$ cat src/rtl/alu_arith_pipe.sv
// alu_arith_pipe: two-stage valid/ready arithmetic/compare ALU for execute.
// S1 registers operands, S2 registers result, carry/ovf and sticky overflow.
module alu_arith_pipe #(
  parameter int WIDTH = 32
) (
  input  logic             clk,
  input  logic             rst_n,
  input  logic             in_valid,
  output logic             in_ready,
  input  logic [WIDTH-1:0] in_a,
  input  logic [WIDTH-1:0] in_b,
  input  logic [2:0]       in_op,
  input  logic             in_signed,
  output logic             out_valid,
  input  logic             out_ready,
  output logic [WIDTH-1:0] out_data,
  output logic             out_carry,
  output logic             out_ovf,
  output logic             ovf_sticky,
  input  logic             ovf_clr
);

  localparam int M = WIDTH - 1;

  localparam logic [2:0] OP_ADD = 3'd0;
  localparam logic [2:0] OP_SUB = 3'd1;
  localparam logic [2:0] OP_SEQ = 3'd2;
  localparam logic [2:0] OP_SNE = 3'd3;
  localparam logic [2:0] OP_SLT = 3'd4;
  localparam logic [2:0] OP_SGT = 3'd5;
  localparam logic [2:0] OP_SLE = 3'd6;
  localparam logic [2:0] OP_SGE = 3'd7;

  logic         r_s1_valid;
  logic [M:0]   r_s1_a;
  logic [M:0]   r_s1_b;
  logic [2:0]   r_s1_op;
  logic         r_s1_signed;

  logic         r_s2_valid;
  logic [M:0]   r_data;
  logic         r_carry;
  logic         r_ovf;
  logic         r_sticky;

  logic         w_s2_load;
  logic         w_s1_adv;
  logic         w_in_fire;
  logic         w_sub;
  logic         w_arith;
  logic [M:0]   w_bx;
  logic [M:0]   w_sum;
  logic         w_cout;
  logic         w_ovf;
  logic         w_eq;
  logic         w_lt;
  logic         w_bit;
  logic [M:0]   w_res;

  assign w_s2_load = !r_s2_valid || out_ready;
  assign w_s1_adv  = r_s1_valid && w_s2_load;
  assign in_ready  = !r_s1_valid || w_s2_load;
  assign w_in_fire = in_valid && in_ready;

  // Every op but ADD subtracts; compares reuse the subtractor.
  assign w_sub   = (r_s1_op != OP_ADD);
  assign w_arith = (r_s1_op[2:1] == 2'b00);
  assign w_bx    = w_sub ? ~r_s1_b : r_s1_b;

  assign {w_cout, w_sum} = {1'b0, r_s1_a}
                         + {1'b0, w_bx}
                         + {{WIDTH{1'b0}}, w_sub};

  assign w_ovf = (r_s1_a[M] == w_bx[M])
              && (w_sum[M] != r_s1_a[M]);

  assign w_eq = (r_s1_a == r_s1_b);
  assign w_lt = r_s1_signed ? (w_sum[M] ^ w_ovf)
                            : ~w_cout;

  always_comb begin
    w_bit = 1'b0;
    unique case (r_s1_op)
      OP_ADD: w_bit = 1'b0;
      OP_SUB: w_bit = 1'b0;
      OP_SEQ: w_bit = w_eq;
      OP_SNE: w_bit = !w_eq;
      OP_SLT: w_bit = w_lt;
      OP_SGT: w_bit = !w_lt && !w_eq;
      OP_SLE: w_bit = w_lt || w_eq;
      OP_SGE: w_bit = !w_lt;
      default: w_bit = 1'b0;
    endcase
  end

  assign w_res = w_arith ? w_sum : {{M{1'b0}}, w_bit};

  always_ff @(posedge clk or negedge rst_n) begin
    if (!rst_n) begin
      r_s1_valid  <= 1'b0;
      r_s1_a      <= '0;
      r_s1_b      <= '0;
      r_s1_op     <= 3'd0;
      r_s1_signed <= 1'b0;
    end else if (w_in_fire) begin
      r_s1_valid  <= 1'b1;
      r_s1_a      <= in_a;
      r_s1_b      <= in_b;
      r_s1_op     <= in_op;
      r_s1_signed <= in_signed;
    end else if (w_s1_adv) begin
      r_s1_valid  <= 1'b0;
    end
  end

  always_ff @(posedge clk or negedge rst_n) begin
    if (!rst_n) begin
      r_s2_valid <= 1'b0;
      r_data     <= '0;
      r_carry    <= 1'b0;
      r_ovf      <= 1'b0;
    end else if (w_s2_load) begin
      r_s2_valid <= r_s1_valid;
      if (r_s1_valid) begin
        r_data  <= w_res;
        r_carry <= w_arith && w_cout;
        r_ovf   <= w_arith && w_ovf;
      end
    end
  end

  // A set in the same cycle as ovf_clr must win.
  always_ff @(posedge clk or negedge rst_n) begin
    if (!rst_n) begin
      r_sticky <= 1'b0;
    end else if (w_s1_adv && w_arith && w_ovf) begin
      r_sticky <= 1'b1;
    end else if (ovf_clr) begin
      r_sticky <= 1'b0;
    end
  end

  assign out_valid  = r_s2_valid;
  assign out_data   = r_data;
  assign out_carry  = r_carry;
  assign out_ovf    = r_ovf;
  assign ovf_sticky = r_sticky;

endmodule
$ cat config.mk
export PLATFORM = asap7
export DESIGN_NAME = alu_arith_pipe
export DESIGN_NICKNAME = d
export VERILOG_FILES = /design/src/rtl/alu_arith_pipe.sv
export SDC_FILE = /design/constraint.sdc
export NUM_CORES = 1
export LEC_CHECK = 0
export BUFFER_PORTS_ARGS = -buffer_cell BUFx2_ASAP7_75t_R
export CORE_MARGIN = 1.5
export CORE_UTILIZATION = 48
export CORNER = WC
export DETAILED_ROUTE_END_ITERATION = 10
export PLACE_DENSITY_LB_ADDON = 0.08
export SLEW_MARGIN = 20
export SYNTH_ARGS = -nofsm -noshare
export SYNTH_HDL_FRONTEND = slang
export SYNTH_SLANG_ARGS = --single-unit
$ cat constraint.sdc
# times in ps, capacitances in fF
create_clock -name clk -period 2000 [get_ports clk]
set_input_delay 400 -clock clk [delete_from_list [all_inputs] [get_ports clk]]
set_output_delay 400 -clock clk [all_outputs]
set_load 0.5 [all_outputs]
$ cat asap7_excerpts/config.mk
# Some lines of asap7/config.mk
# A value set with ?= is a default, which the design's own settings replace.
export DONT_USE_CELLS          = *x1p*_ASAP7* *xp*_ASAP7*
export DONT_USE_CELLS          += SDF* ICG*
export IO_PLACER_H             ?= M4
export IO_PLACER_V             ?= M5
export MIN_ROUTING_LAYER       ?= M2
export MIN_CLK_ROUTING_LAYER   ?= M4
export MAX_ROUTING_LAYER       ?= M7
$ cat asap7_excerpts/tech.lef
# Some lines of asap7/lef/asap7_tech_1x_201209.lef
LAYER M2
  TYPE ROUTING ;
  DIRECTION HORIZONTAL ;
  WIDTH 0.018 ;
  PITCH 0.045 0.036 ;
END M2
LAYER M3
  TYPE ROUTING ;
  DIRECTION VERTICAL ;
  PITCH 0.036 ;
  WIDTH 0.018 ;
END M3
LAYER M4
  TYPE ROUTING ;
  DIRECTION HORIZONTAL ;
  PITCH 0.048 ;
  WIDTH 0.024 ;
END M4
LAYER M5
  TYPE ROUTING ;
  DIRECTION VERTICAL ;
  PITCH 0.048 ;
  WIDTH 0.024 ;
END M5
LAYER M6
  TYPE ROUTING ;
  DIRECTION HORIZONTAL ;
  PITCH 0.064 ;
  WIDTH 0.032 ;
END M6
LAYER M7
  TYPE ROUTING ;
  DIRECTION VERTICAL ;
  PITCH 0.064 ;
  WIDTH 0.032 ;
  TYPE ROUTING ;
  DIRECTION VERTICAL ;
END M7
# Some lines of asap7/lef/asap7sc7p5t_28_R_1x_220121a.lef
SITE asap7sc7p5t
  CLASS CORE ;
  SIZE 0.054 BY 0.270 ;
END asap7sc7p5t
$ cat asap7_excerpts/setRC.tcl
# Some lines of asap7/setRC.tcl
# kohm/um and fF/um, for estimates until the routed wires are extracted.
set_layer_rc -layer M2 -resistance 4.62311E-02 -capacitance 1.84542E-01
set_layer_rc -layer M3 -resistance 3.63251E-02 -capacitance 1.53955E-01
set_layer_rc -layer M4 -resistance 2.03083E-02 -capacitance 1.89434E-01
set_layer_rc -layer M5 -resistance 1.93005E-02 -capacitance 1.71593E-01
set_layer_rc -layer M6 -resistance 1.18619E-02 -capacitance 1.76146E-01
set_layer_rc -layer M7 -resistance 1.25311E-02 -capacitance 1.47030E-01
set_wire_rc -signal -resistance 3.23151E-02 -capacitance 1.73323E-01
set_wire_rc -clock -resistance 5.13971E-02 -capacitance 1.44549E-01
$ cat asap7_excerpts/cells.lib
/* Parts of the Liberty data used for synthesis and timing (excerpt, values as in the source).
   Cells: for some kinds of gate, the type with the most total area after synthesis of the first
   run. Some cells of the worst setup path after synthesis of the first run are included. Delay
   tables are given for some arcs of that path, cut to the rows and columns near its slews and
   loads. All files have the units and conditions of the first. Everything else is left out. */
/* asap7/lib/NLDM/asap7sc7p5t_AO_RVT_SS_nldm_211120.lib.gz */
library (asap7sc7p5t_AO_RVT_SS_nldm_211120) {
  delay_model : table_lookup;
  capacitive_load_unit (1,ff);
  leakage_power_unit : "1pW";
  time_unit : "1ps";
  voltage_unit : "1V";
  nom_temperature : 100;
  nom_voltage : 0.63;
  operating_conditions (PVT_0P63V_100C) {
    process : 1;
    temperature : 100;
    voltage : 0.63;
  }
  cell (AO21x1_ASAP7_75t_R) {
    area : 0.08748;
    leakage_power () {
      value : 1595.57;
    }
    pin (Y) {
      direction : output;
      function : "(A1 * A2) + (B)";
      max_capacitance : 46.08;
    }
    pin (A1) {
      direction : input;
      capacitance : 0.514506;
    }
    pin (A2) {
      direction : input;
      capacitance : 0.528252;
    }
    pin (B) {
      direction : input;
      capacitance : 0.529141;
    }
  }
}
/* asap7/lib/NLDM/asap7sc7p5t_INVBUF_RVT_SS_nldm_220122.lib.gz */
library (asap7sc7p5t_INVBUF_RVT_SS_nldm_211120) {
  lu_table_template (delay_template_7x7_x1) {
    variable_1 : input_net_transition;
    variable_2 : total_output_net_capacitance;
  }
  cell (BUFx2_ASAP7_75t_R) {
    area : 0.0729;
    pin (Y) {
      direction : output;
      function : "A";
      max_capacitance : 92.16;
      timing () {
        related_pin : "A";
        timing_sense : positive_unate;
        timing_type : combinational;
        cell_fall (delay_template_7x7_x1) {
          index_1 ("20, 40");
          index_2 ("2.88, 5.76");
          values ( \
            "37.607, 45.5072", \
            "44.6455, 52.5143" \
          );
        }
      }
    }
    pin (A) {
      direction : input;
      capacitance : 0.5065;
    }
  }
}
/* asap7/lib/NLDM/asap7sc7p5t_SEQ_RVT_SS_nldm_220123.lib */
library (asap7sc7p5t_SEQ_RVT_SS_nldm_220123) {
  cell (DFFASRHQNx1_ASAP7_75t_R) {
    area : 0.37908;
    leakage_power () {
      value : 4004.39;
    }
    pin (QN) {
      direction : output;
      function : "IQN";
      max_capacitance : 46.08;
    }
    pin (CLK) {
      direction : input;
      capacitance : 0.433982;
    }
    pin (D) {
      direction : input;
      capacitance : 0.527811;
    }
    pin (RESETN) {
      direction : input;
      capacitance : 0.704025;
    }
    pin (SETN) {
      direction : input;
      capacitance : 1.02641;
    }
    ff (IQN,IQNN) {
      clear : "!SETN";
      clocked_on : "CLK";
      next_state : "!D";
      preset : "!RESETN";
    }
  }
}
/* asap7/lib/NLDM/asap7sc7p5t_SIMPLE_RVT_SS_nldm_211120.lib.gz */
library (asap7sc7p5t_SIMPLE_RVT_SS_nldm_211120) {
  lu_table_template (delay_template_7x7_x1) {
    variable_1 : input_net_transition;
    variable_2 : total_output_net_capacitance;
  }
  cell (AND3x1_ASAP7_75t_R) {
    area : 0.08748;
    leakage_power () {
      value : 1507.8;
    }
    pin (Y) {
      direction : output;
      function : "(A * B * C)";
      max_capacitance : 46.08;
    }
    pin (A) {
      direction : input;
      capacitance : 0.548668;
    }
    pin (B) {
      direction : input;
      capacitance : 0.511133;
    }
    pin (C) {
      direction : input;
      capacitance : 0.510343;
    }
  }
  cell (OR3x1_ASAP7_75t_R) {
    area : 0.08748;
    pin (Y) {
      direction : output;
      function : "(A) + (B) + (C)";
      max_capacitance : 46.08;
      timing () {
        related_pin : "C";
        timing_sense : positive_unate;
        timing_type : combinational;
        cell_fall (delay_template_7x7_x1) {
          index_1 ("5, 10");
          index_2 ("0.72, 1.44, 2.88");
          values ( \
            "43.1336, 48.6578, 57.6897", \
            "44.2832, 49.8127, 58.8612" \
          );
        }
      }
    }
    pin (A) {
      direction : input;
      capacitance : 0.549179;
    }
    pin (B) {
      direction : input;
      capacitance : 0.510903;
    }
    pin (C) {
      direction : input;
      capacitance : 0.511424;
    }
  }
  cell (XNOR2x2_ASAP7_75t_R) {
    area : 0.16038;
    leakage_power () {
      value : 3279.96;
    }
    pin (Y) {
      direction : output;
      function : "(A * B) + (!A * !B)";
      max_capacitance : 92.16;
    }
    pin (A) {
      direction : input;
      capacitance : 0.902191;
    }
    pin (B) {
      direction : input;
      capacitance : 0.858791;
    }
  }
}
Word level (Yosys, flattened, before mapping)

Cells that the tools add are included.

Word-level logic and storage cells: 55
Bits in registers: 105
Input bits: 73
Output and inout port bits: 37

Mux-type cells: 8
Eq/ne operators: 10
Bitwise logic cells: 3
Reduce and logical (&&, ||, !) cells: 22
$add $sub $neg: 2

Operators with widths:

| kind                 | number |
|---|---|
| $mux W32             | 2 |
| $add A32 B32 Y33     | 1 |
| $add A33 B1 Y33      | 1 |
| $eq A32 B32 Y1       | 1 |
| $not A32 Y32         | 1 |
| $eq A3 B3 Y1 const B | 4 |
| $logic_and A1 B1 Y1  | 8 |
| $pmux W1 S7          | 1 |
| $eq A3 B2 Y1 const B | 2 |
| $mux W1              | 5 |
| $logic_not A1 Y1     | 4 |
| $reduce_bool A2 Y1   | 2 |
| $eq A3 B1 Y1 const B | 1 |
| $logic_not A3 Y1     | 1 |
| $logic_or A1 B1 Y1   | 3 |
| $reduce_bool A3 Y1   | 1 |
| $logic_not A2 Y1     | 1 |
| $reduce_and A2 Y1    | 1 |
| $reduce_or A2 Y1     | 1 |
| $eq A1 B1 Y1         | 1 |
| $ne A1 B1 Y1         | 1 |
| $not A1 Y1           | 1 |
| $xor A1 B1 Y1        | 1 |

Logic depth before layout (Yosys ltp)

Gate-level depths: netlist of the first run.

Depth after elaboration: 12
Gate-level depth with buffers: 21
Depth with buffers taken out: 14

Worst setup path after synthesis of the first run

Ideal clock, no wire load.

Path kind: input -> output
Start point: input out_ready
End point: output in_ready
Cell stages on the path: 3
Buffers on the path: 2
Arrival: 551.7 ps
Data required time: 1600.0 ps
Slack: 1048.3 ps
Cells stage by stage: OR3x1 -> BUFx2 -> BUFx2

Longest elaborated chain between the ends: 2

RTL lines:

| what               | RTL line | source |
|---|---|---|
| start: declaration | 15       | `input logic out_ready,` |
| $logic_or A1 B1 Y1 | 60       | `assign w_s2_load = !r_s2_valid \|\| out_ready;` |
| $logic_or A1 B1 Y1 | 62       | `assign in_ready = !r_s1_valid \|\| w_s2_load;` |
| end: declaration   | 9        | `output logic in_ready,` |

Every way passes these cells.

Worst setup path after layout of the first run

Same ends and word-level chain as after synthesis.

The excerpt's cells in the synthesized netlist of the first run

Instances and area:

| library cell                  | number | total area (µm²) |
|---|---|---|
| DFFASRHQNx1                   | 105    | 39.803 |
| XNOR2x2                       | 113    | 18.123 |
| AO21x1                        | 110    | 9.623 |
| AND3x1                        | 60     | 5.249 |
| BUFx2                         | 55     | 4.010 |
| OR3x1                         | 29     | 2.537 |
| types not in the excerpt (36) | 462    | 45.358 |
| all cells                     | 934    | 124.703 |

Slew, load and delay along the worst setup path after synthesis of the first run

Ideal clock, no wire load.

Path kind: input -> output
Arrival at the input port: 400.0 ps

Arc by arc:

| library cell | arc    | edges        | slew at the input (ps) | output load (fF) | arc delay (ps) | arrival at the output (ps) |
|---|---|---|---|---|---|---|
| OR3x1        | C -> Y | fall -> fall | 0.0                    | 2.43             | 53.7           | 453.7 |
| BUFx2        | A -> Y | fall -> fall | 36.4                   | 5.01             | 49.2           | 502.9 |
| BUFx2        | A -> Y | fall -> fall | 32.2                   | 5.42             | 48.8           | 551.7 |

Arrival: 551.7 ps
Data required time: 1600.0 ps
Slack: 1048.3 ps

==> results of run 1 <==
## worst reg2reg max path, delay by kind of cell, from the launching register on
family | cells | stage delay, ps
XOR/XNOR | 1 | 92
AO/OA/AOI/OAI | 6 | 279
AND/OR/NAND/NOR | 4 | 250
buffers and inverters | 1 | 136
flip-flops | 1 | 140
## sequential cells by signal, indices dropped and copies added, names as in the netlist
name	count
r_s1_op	3
r_s1_signed	1
r_s1_valid	1
out_ovf	1
r_s1_a	32
out_data	32
r_s1_b	32
out_carry	1
out_valid	1
ovf_sticky	1
## stage by stage
step,total power [mW],hold slack (ps),instance area (um2),utilization (%)
2_1_floorplan,0.181,79.4,129,-
3_3_place_gp,0.200,82.4,135,52.7
3_5_place_dp,0.200,83.2,135,52.7
4_1_cts,0.225,82.6,137,53.3
5_1_grt,0.234,84.4,138,53.7
6_report,0.224,81.3,138,53.7
## power by group
| group | total, mW | switching [mW] | leakage, nW | internal (mW) |
|---|---|---|---|---|
| Sequential | 0.0692 | 0.0146 | 238 | 0.0543 |
| Clock | 0.0247 | 0.0167 | 22.2 | 0.00801 |
| Combinational | 0.130 | 0.0562 | 999 | 0.0727 |
## path summary, 6_finish.rpt
path	end	slack [ps]	from
max	in_ready	995	out_ready
min	out_data[4]$_DFFE_PN0P_	81	out_data[4]$_DFFE_PN0P_
max reg2reg	out_data[0]$_DFFE_PN0P_	1100	r_s1_op[0]$_DFFE_PN0P_
min in group asynchronous	out_data[24]$_DFFE_PN0P_	293	rst_n
max in group asynchronous	r_s1_a[13]$_DFFE_PN0P_	1554	rst_n
min reg2reg	out_data[4]$_DFFE_PN0P_	81	out_data[4]$_DFFE_PN0P_
## synth_stat cells, drive strengths merged, types with 7 or more instances
cell type  number  area [um2]
OAI21          16        1.87
OR2            31        2.71
OR3            29        2.54
AND3           61        5.35
OA21           33        3.37
OR4             7       0.714
NOR2           49        4.29
NAND2          48        4.20
OAI22          34        4.96
AOI21          16        1.87
AND2           19        1.66
INV            95        4.16
DFFASRHQN     105        39.8
AO32           11        1.28
BUF            74        6.34
XOR2           13        2.08
AND4           10        1.02
OA211          18        2.10
XNOR2         114        18.3
AO21          110        9.62
## routing by layer
layer  part of all wire [%]  wire (um)  track usage, %  up-vias
M7                        0          0               0        -
M6                        0          0               0        0
M5                      2.7         71            2.11        0
M4                      8.4        217            1.81       57
M3                       42       1100            14.6      416
M2                       46       1200            23.2     4842
M1                        -          -               -     3383
## placed cells by master, fill, tap and decap left out, types with 18 or more instances in the layout
| master | instances |
|---|---|
| OAI22x1 | 34 |
| XNOR2x2 | 113 |
| OR2x2 | 31 |
| AO21x1 | 110 |
| OA211x2 | 18 |
| NAND2x1 | 48 |
| OA21x2 | 33 |
| OR3x1 | 29 |
| INVx1 | 95 |
| AND2x2 | 19 |
| NOR2x1 | 49 |
| DFFASRHQNx1 | 105 |
| AND3x1 | 60 |
| BUFx2 | 115 |
| TIEHIx1 | 105 |
## kinds of logic (layout without fill, tap and decap cells)
group                      after synthesis  count (layout)  share of synthesized area (%)
xor gates and xnor gates               127             127                           16.3
other                                    1             105                         0.0351
DFF                                    105             105                           31.9
AOI/OAI and AO/OA                      268             268                           24.1
buffers and inverters                  169             231                           8.42
adders and majority gates                3               3                          0.374
and+or+nand+nor                        261             261                           18.8
## layout make-up
| class | count | area, um2 | share of cell area (%) |
|---|---|---|---|
| Multi-Input combinational cell | 659 | 74.4 | 54.0 |
| Sequential cell | 105 | 39.8 | 28.9 |
| Timing Repair Buffer | 121 | 9.74 | 7.07 |
| Tie cell | 105 | 4.59 | 3.34 |
| Inverter | 95 | 4.16 | 3.02 |
| Tap cell | 118 | 3.44 | 2.50 |
| Clock buffer | 11 | 1.06 | 0.773 |
| Clock inverter | 4 | 0.554 | 0.402 |
==> run summary, run 1 <==
Power density over the cells: 1620 mW/mm2
VDD IR max: 0.636 mV
Syn Area/Cell: 0.134 um2
Critical path launch point type: input pin
Avg Vias per Cell: 7.14
CTS tree: done
Starting Density: 48.6%
Crit. path cell count: 3
Layout Area Growth over Synthesis: 10.4%
Final #Nets: 1170
DRT Pass-1 Iters: 4
Achievable Freq: 995 MHz
Synthesized instance count: 934
Depth of the CTS H-tree: 3
Vias in the first global route: 7635
P_leak: 1260 nW
Post CTS Setup Buffer Count: 0
Worst skew pair latency: 100 ps
Hold Crit Depth: 1
PnR worst setup slack: 995 ps
Post-route setup TNS: 0 ps
Share of layout cells above drive strength 1: 35.1%
Inst Count DP: 1200
First-pass GRT wire length: 4050 um
Required @ worst endpoint: 1600 ps
Max-Cap Viols: 0
Clock Tree Buf Depth: 2
CP bufs+invs: 2
Routed Antenna Nets: 0
Cell family with most CP delay: simple AND/OR/NAND/NOR gates
RSZ-0062 raised after global routing: false
Ports: 110
Delay of the slowest critical-path stage: 113 ps
Final setup vio count: 0
Post-synth ARST share: 100%
Dpl ws: 945 ps
DRT iter0 DRCs: 212
# fillers: 1508
Worst min path class: flop to flop
Arrival time worst endpoint: 605 ps
N_diodes: 0
Final HPWL DP: 1980 um
Overflow after GRT: 0
Clock buffer count from CTS: 9
PostCTS Resize Cnt: 0
Critical Path Most Common Cell: BUFx2
Drt drc: 0
Crit Path Class: input pin to output port
Critical Path Sink Type: output port
RD Place Congestion: 0.577
Netlist cell types: 42
WL per Instance: 2.12 um
Slew Limit Headroom: 27.2%
Final Non-Filler Cells: 1218
Crit share post-route: 50.2%
Register area share after synthesis: 31.9%
Die X: 19.1 um
Clock slew at reported path FFs: 49 ps
DIE AREA: 365 um2
Largest net degree at the start of global routing: 88
Min Tclk post-route: 1005 ps
Reg2reg path depth: 12
Rows: 59
Ys flop type: DFFASRHQNx1
Via count: 8698
CP max FO: 18
Total GRT Usage: 8.47%
Final Max Tran Viols: 0
Core Area: 256 um2
Synthesis Warnings: 1
Setup Skew: 8.09 ps
CP max-delay cell: OR3x1
Cell area after synthesis: 125 um2
Fin. Hold Viols: 0
Sink count of the clock tree: 105
Slew at the pin with the worst max-slew slack: 233 ps
Crit path cell chain: BUFx2 -> OR3x1 -> BUFx2
Synthesis-stage register bit count: 105
Die height: 19.1 um
CTS hold repair buffers: 0
Status: completed
Clk root buf: BUFx4
Routed WL: 2590 um
IO buf count: 109
(Power assumes the default switching activity.)
==> run 2, diff against run 1 <==
==> constraint.sdc (replaced) <==
# times in ps, capacitances in fF
create_clock -name clk -period 880 [get_ports clk]
set_input_delay 176 -clock clk [delete_from_list [all_inputs] [get_ports clk]]
set_output_delay 176 -clock clk [all_outputs]
set_load 0.5 [all_outputs]
==> run summary, run 2 (synthesis results as in run 1) <==
Routed Antenna Nets: 0
Delay of the slowest critical-path stage: 122 ps
Overflow after GRT: 0
Avg Vias per Cell: 7.23
CTS hold repair buffers: 0
Post CTS Setup Buffer Count: 0
IO buf count: 109
Total GRT Usage: 8.79%
Min Tclk post-route: 794 ps
Fin. Hold Viols: 0
Slew Limit Headroom: 25.6%
Worst skew pair latency: 101 ps
PostCTS Resize Cnt: 0
M4 Usage GRT: 2.06%
Register area: 39.8 um2
CTS tree: done
Max-Cap Viols: 0
First-pass GRT wire length: 4180 um
RD Place Congestion: 0.570
Status: completed
Arrival time worst endpoint: 895 ps
Layout Area Growth over Synthesis: 10.8%
Die X: 19.1 um
Crit path cell chain: AND3x2 -> BUFx2 -> XNOR2x1 -> OR5x1 -> AO211x2 -> OA211x2 -> AO211x2 -> OA211x2 -> OA221x2 -> OA22x2 -> AND4x1 -> OR3x1
Clk root buf: BUFx4
PnR worst setup slack: 85.8 ps
Clock Tree Buf Depth: 2
Rows: 59
Commonest non-fill, non-tap cell in the layout: BUFx2
# fillers: 1475
RSZ-0062 raised after global routing: false
Critical Path Sink Type: flop
DRT Pass-1 Iters: 3
Die height: 19.1 um
Required @ worst endpoint: 981 ps
Sink count of the clock tree: 105
M2 usage: 23.8%
DIE AREA: 365 um2
Worst min path class: input pin to flop
Final #Nets: 1178
DRT iter0 DRCs: 160
Drt drc: 0
DP Area: 136 um2
VDD IR max: 1.56 mV
Final HPWL DP: 2070 um
N_diodes: 0
Cell family with most CP delay: compound AO/OA/AOI/OAI gates
Starting Density: 48.6%
Power density over the cells: 3730 mW/mm2
Depth of the CTS H-tree: 3
Setup Skew: 8.04 ps
Achievable Freq: 1260 MHz
Via count: 8877
Power, Total: 0.515 mW
Crit Path Class: flop to flop
Core Area: 256 um2
Slew at the pin with the worst max-slew slack: 238 ps
GR Layer Usage M3: 15.5%
Worst hold slack: 78.5 ps
Most frequent cells in the layout: BUFx2, XNOR2x2, AO21x1
Final Max Tran Viols: 0
P_leak: 1260 nW
Dpl ws: 90.2 ps
Share of layout cells above drive strength 1: 35.7%
Routed WL: 2690 um
Ports: 110
Crit share post-route: 90.2%
CP max FO: 15
WL per Instance: 2.19 um
Clock buffer count from CTS: 9
Largest net degree at the start of global routing: 64
Layer with the highest usage: M2
Final instance area: 138 um2
CP max-delay cell: DFFASRHQNx1
Clock slew at reported path FFs: 48 ps
CP bufs+invs: 1
Area of the multi-input gates: 74.4 um2
Final setup vio count: 0
Vias in the first global route: 7714
Critical path launch point type: flop
==> run 2: cell count changes in the layout (fill, tap and decap cells not counted) <==
cell     change
BUFx2        +6
BUFx3        +1
BUFx6f       +2
INVx4        +2
INVx3        -1
NAND2x2      +1
BUFx16f      -3
NAND2x1      -1
BUFx10       +2
==> run 2: path summary, 6_finish.rpt <==
kind	from	endpoint	slack, ps	cells after the start
worst min-delay path	ovf_clr	ovf_sticky$_DFFE_PN0P_	78	2
worst max-delay path	r_s1_op[1]$_DFFE_PN0P_	out_data[0]$_DFFE_PN0P_	86	12
min in group asynchronous	rst_n	out_data[23]$_DFFE_PN0P_	90	1
max in group asynchronous	rst_n	r_s1_b[9]$_DFFE_PN0P_	594	2
worst min register to register	out_data[12]$_DFFE_PN0P_	out_data[12]$_DFFE_PN0P_	81	1
worst max register to register	r_s1_op[1]$_DFFE_PN0P_	out_data[0]$_DFFE_PN0P_	86	12
==> run 2: per-layer routing <==
metal	vias up	share of wire, %	wire length [um]
M7	-	0	0
M6	0	0	0
M5	0	2.6	69
M4	66	8.0	215
M3	427	44	1180
M2	4984	45	1220
M1	3400	-	-
==> run 2: final cells by class <==
type | instances | share of cell area, %
multi-input combinational | 659 | 53.9
clock inverter | 5 | 0.475
timing repair buffer | 129 | 7.15
tie | 105 | 3.32
sequential | 105 | 28.8
inverter | 95 | 3.01
clock buffer | 11 | 0.866
tap | 118 | 2.49
==> run 2: metrics by stage <==
stage	util [%]	TNS, ps	cells
floorplan	-	-5.01	1038
global placement	53.0	0	1209
detailed placement	53.0	0	1209
CTS	53.7	0	1225
global route	53.9	0	1227
finish	53.9	0	1227
==> run 2: report_power, final <==
| part | leakage (nW) | internal, mW | switching [mW] |
|---|---|---|---|
| Sequential | 238 | 0.124 | 0.0326 |
| Combinational | 998 | 0.165 | 0.132 |
| Clock | 27.2 | 0.0216 | 0.0393 |
| Total | 1260 | 0.310 | 0.203 |
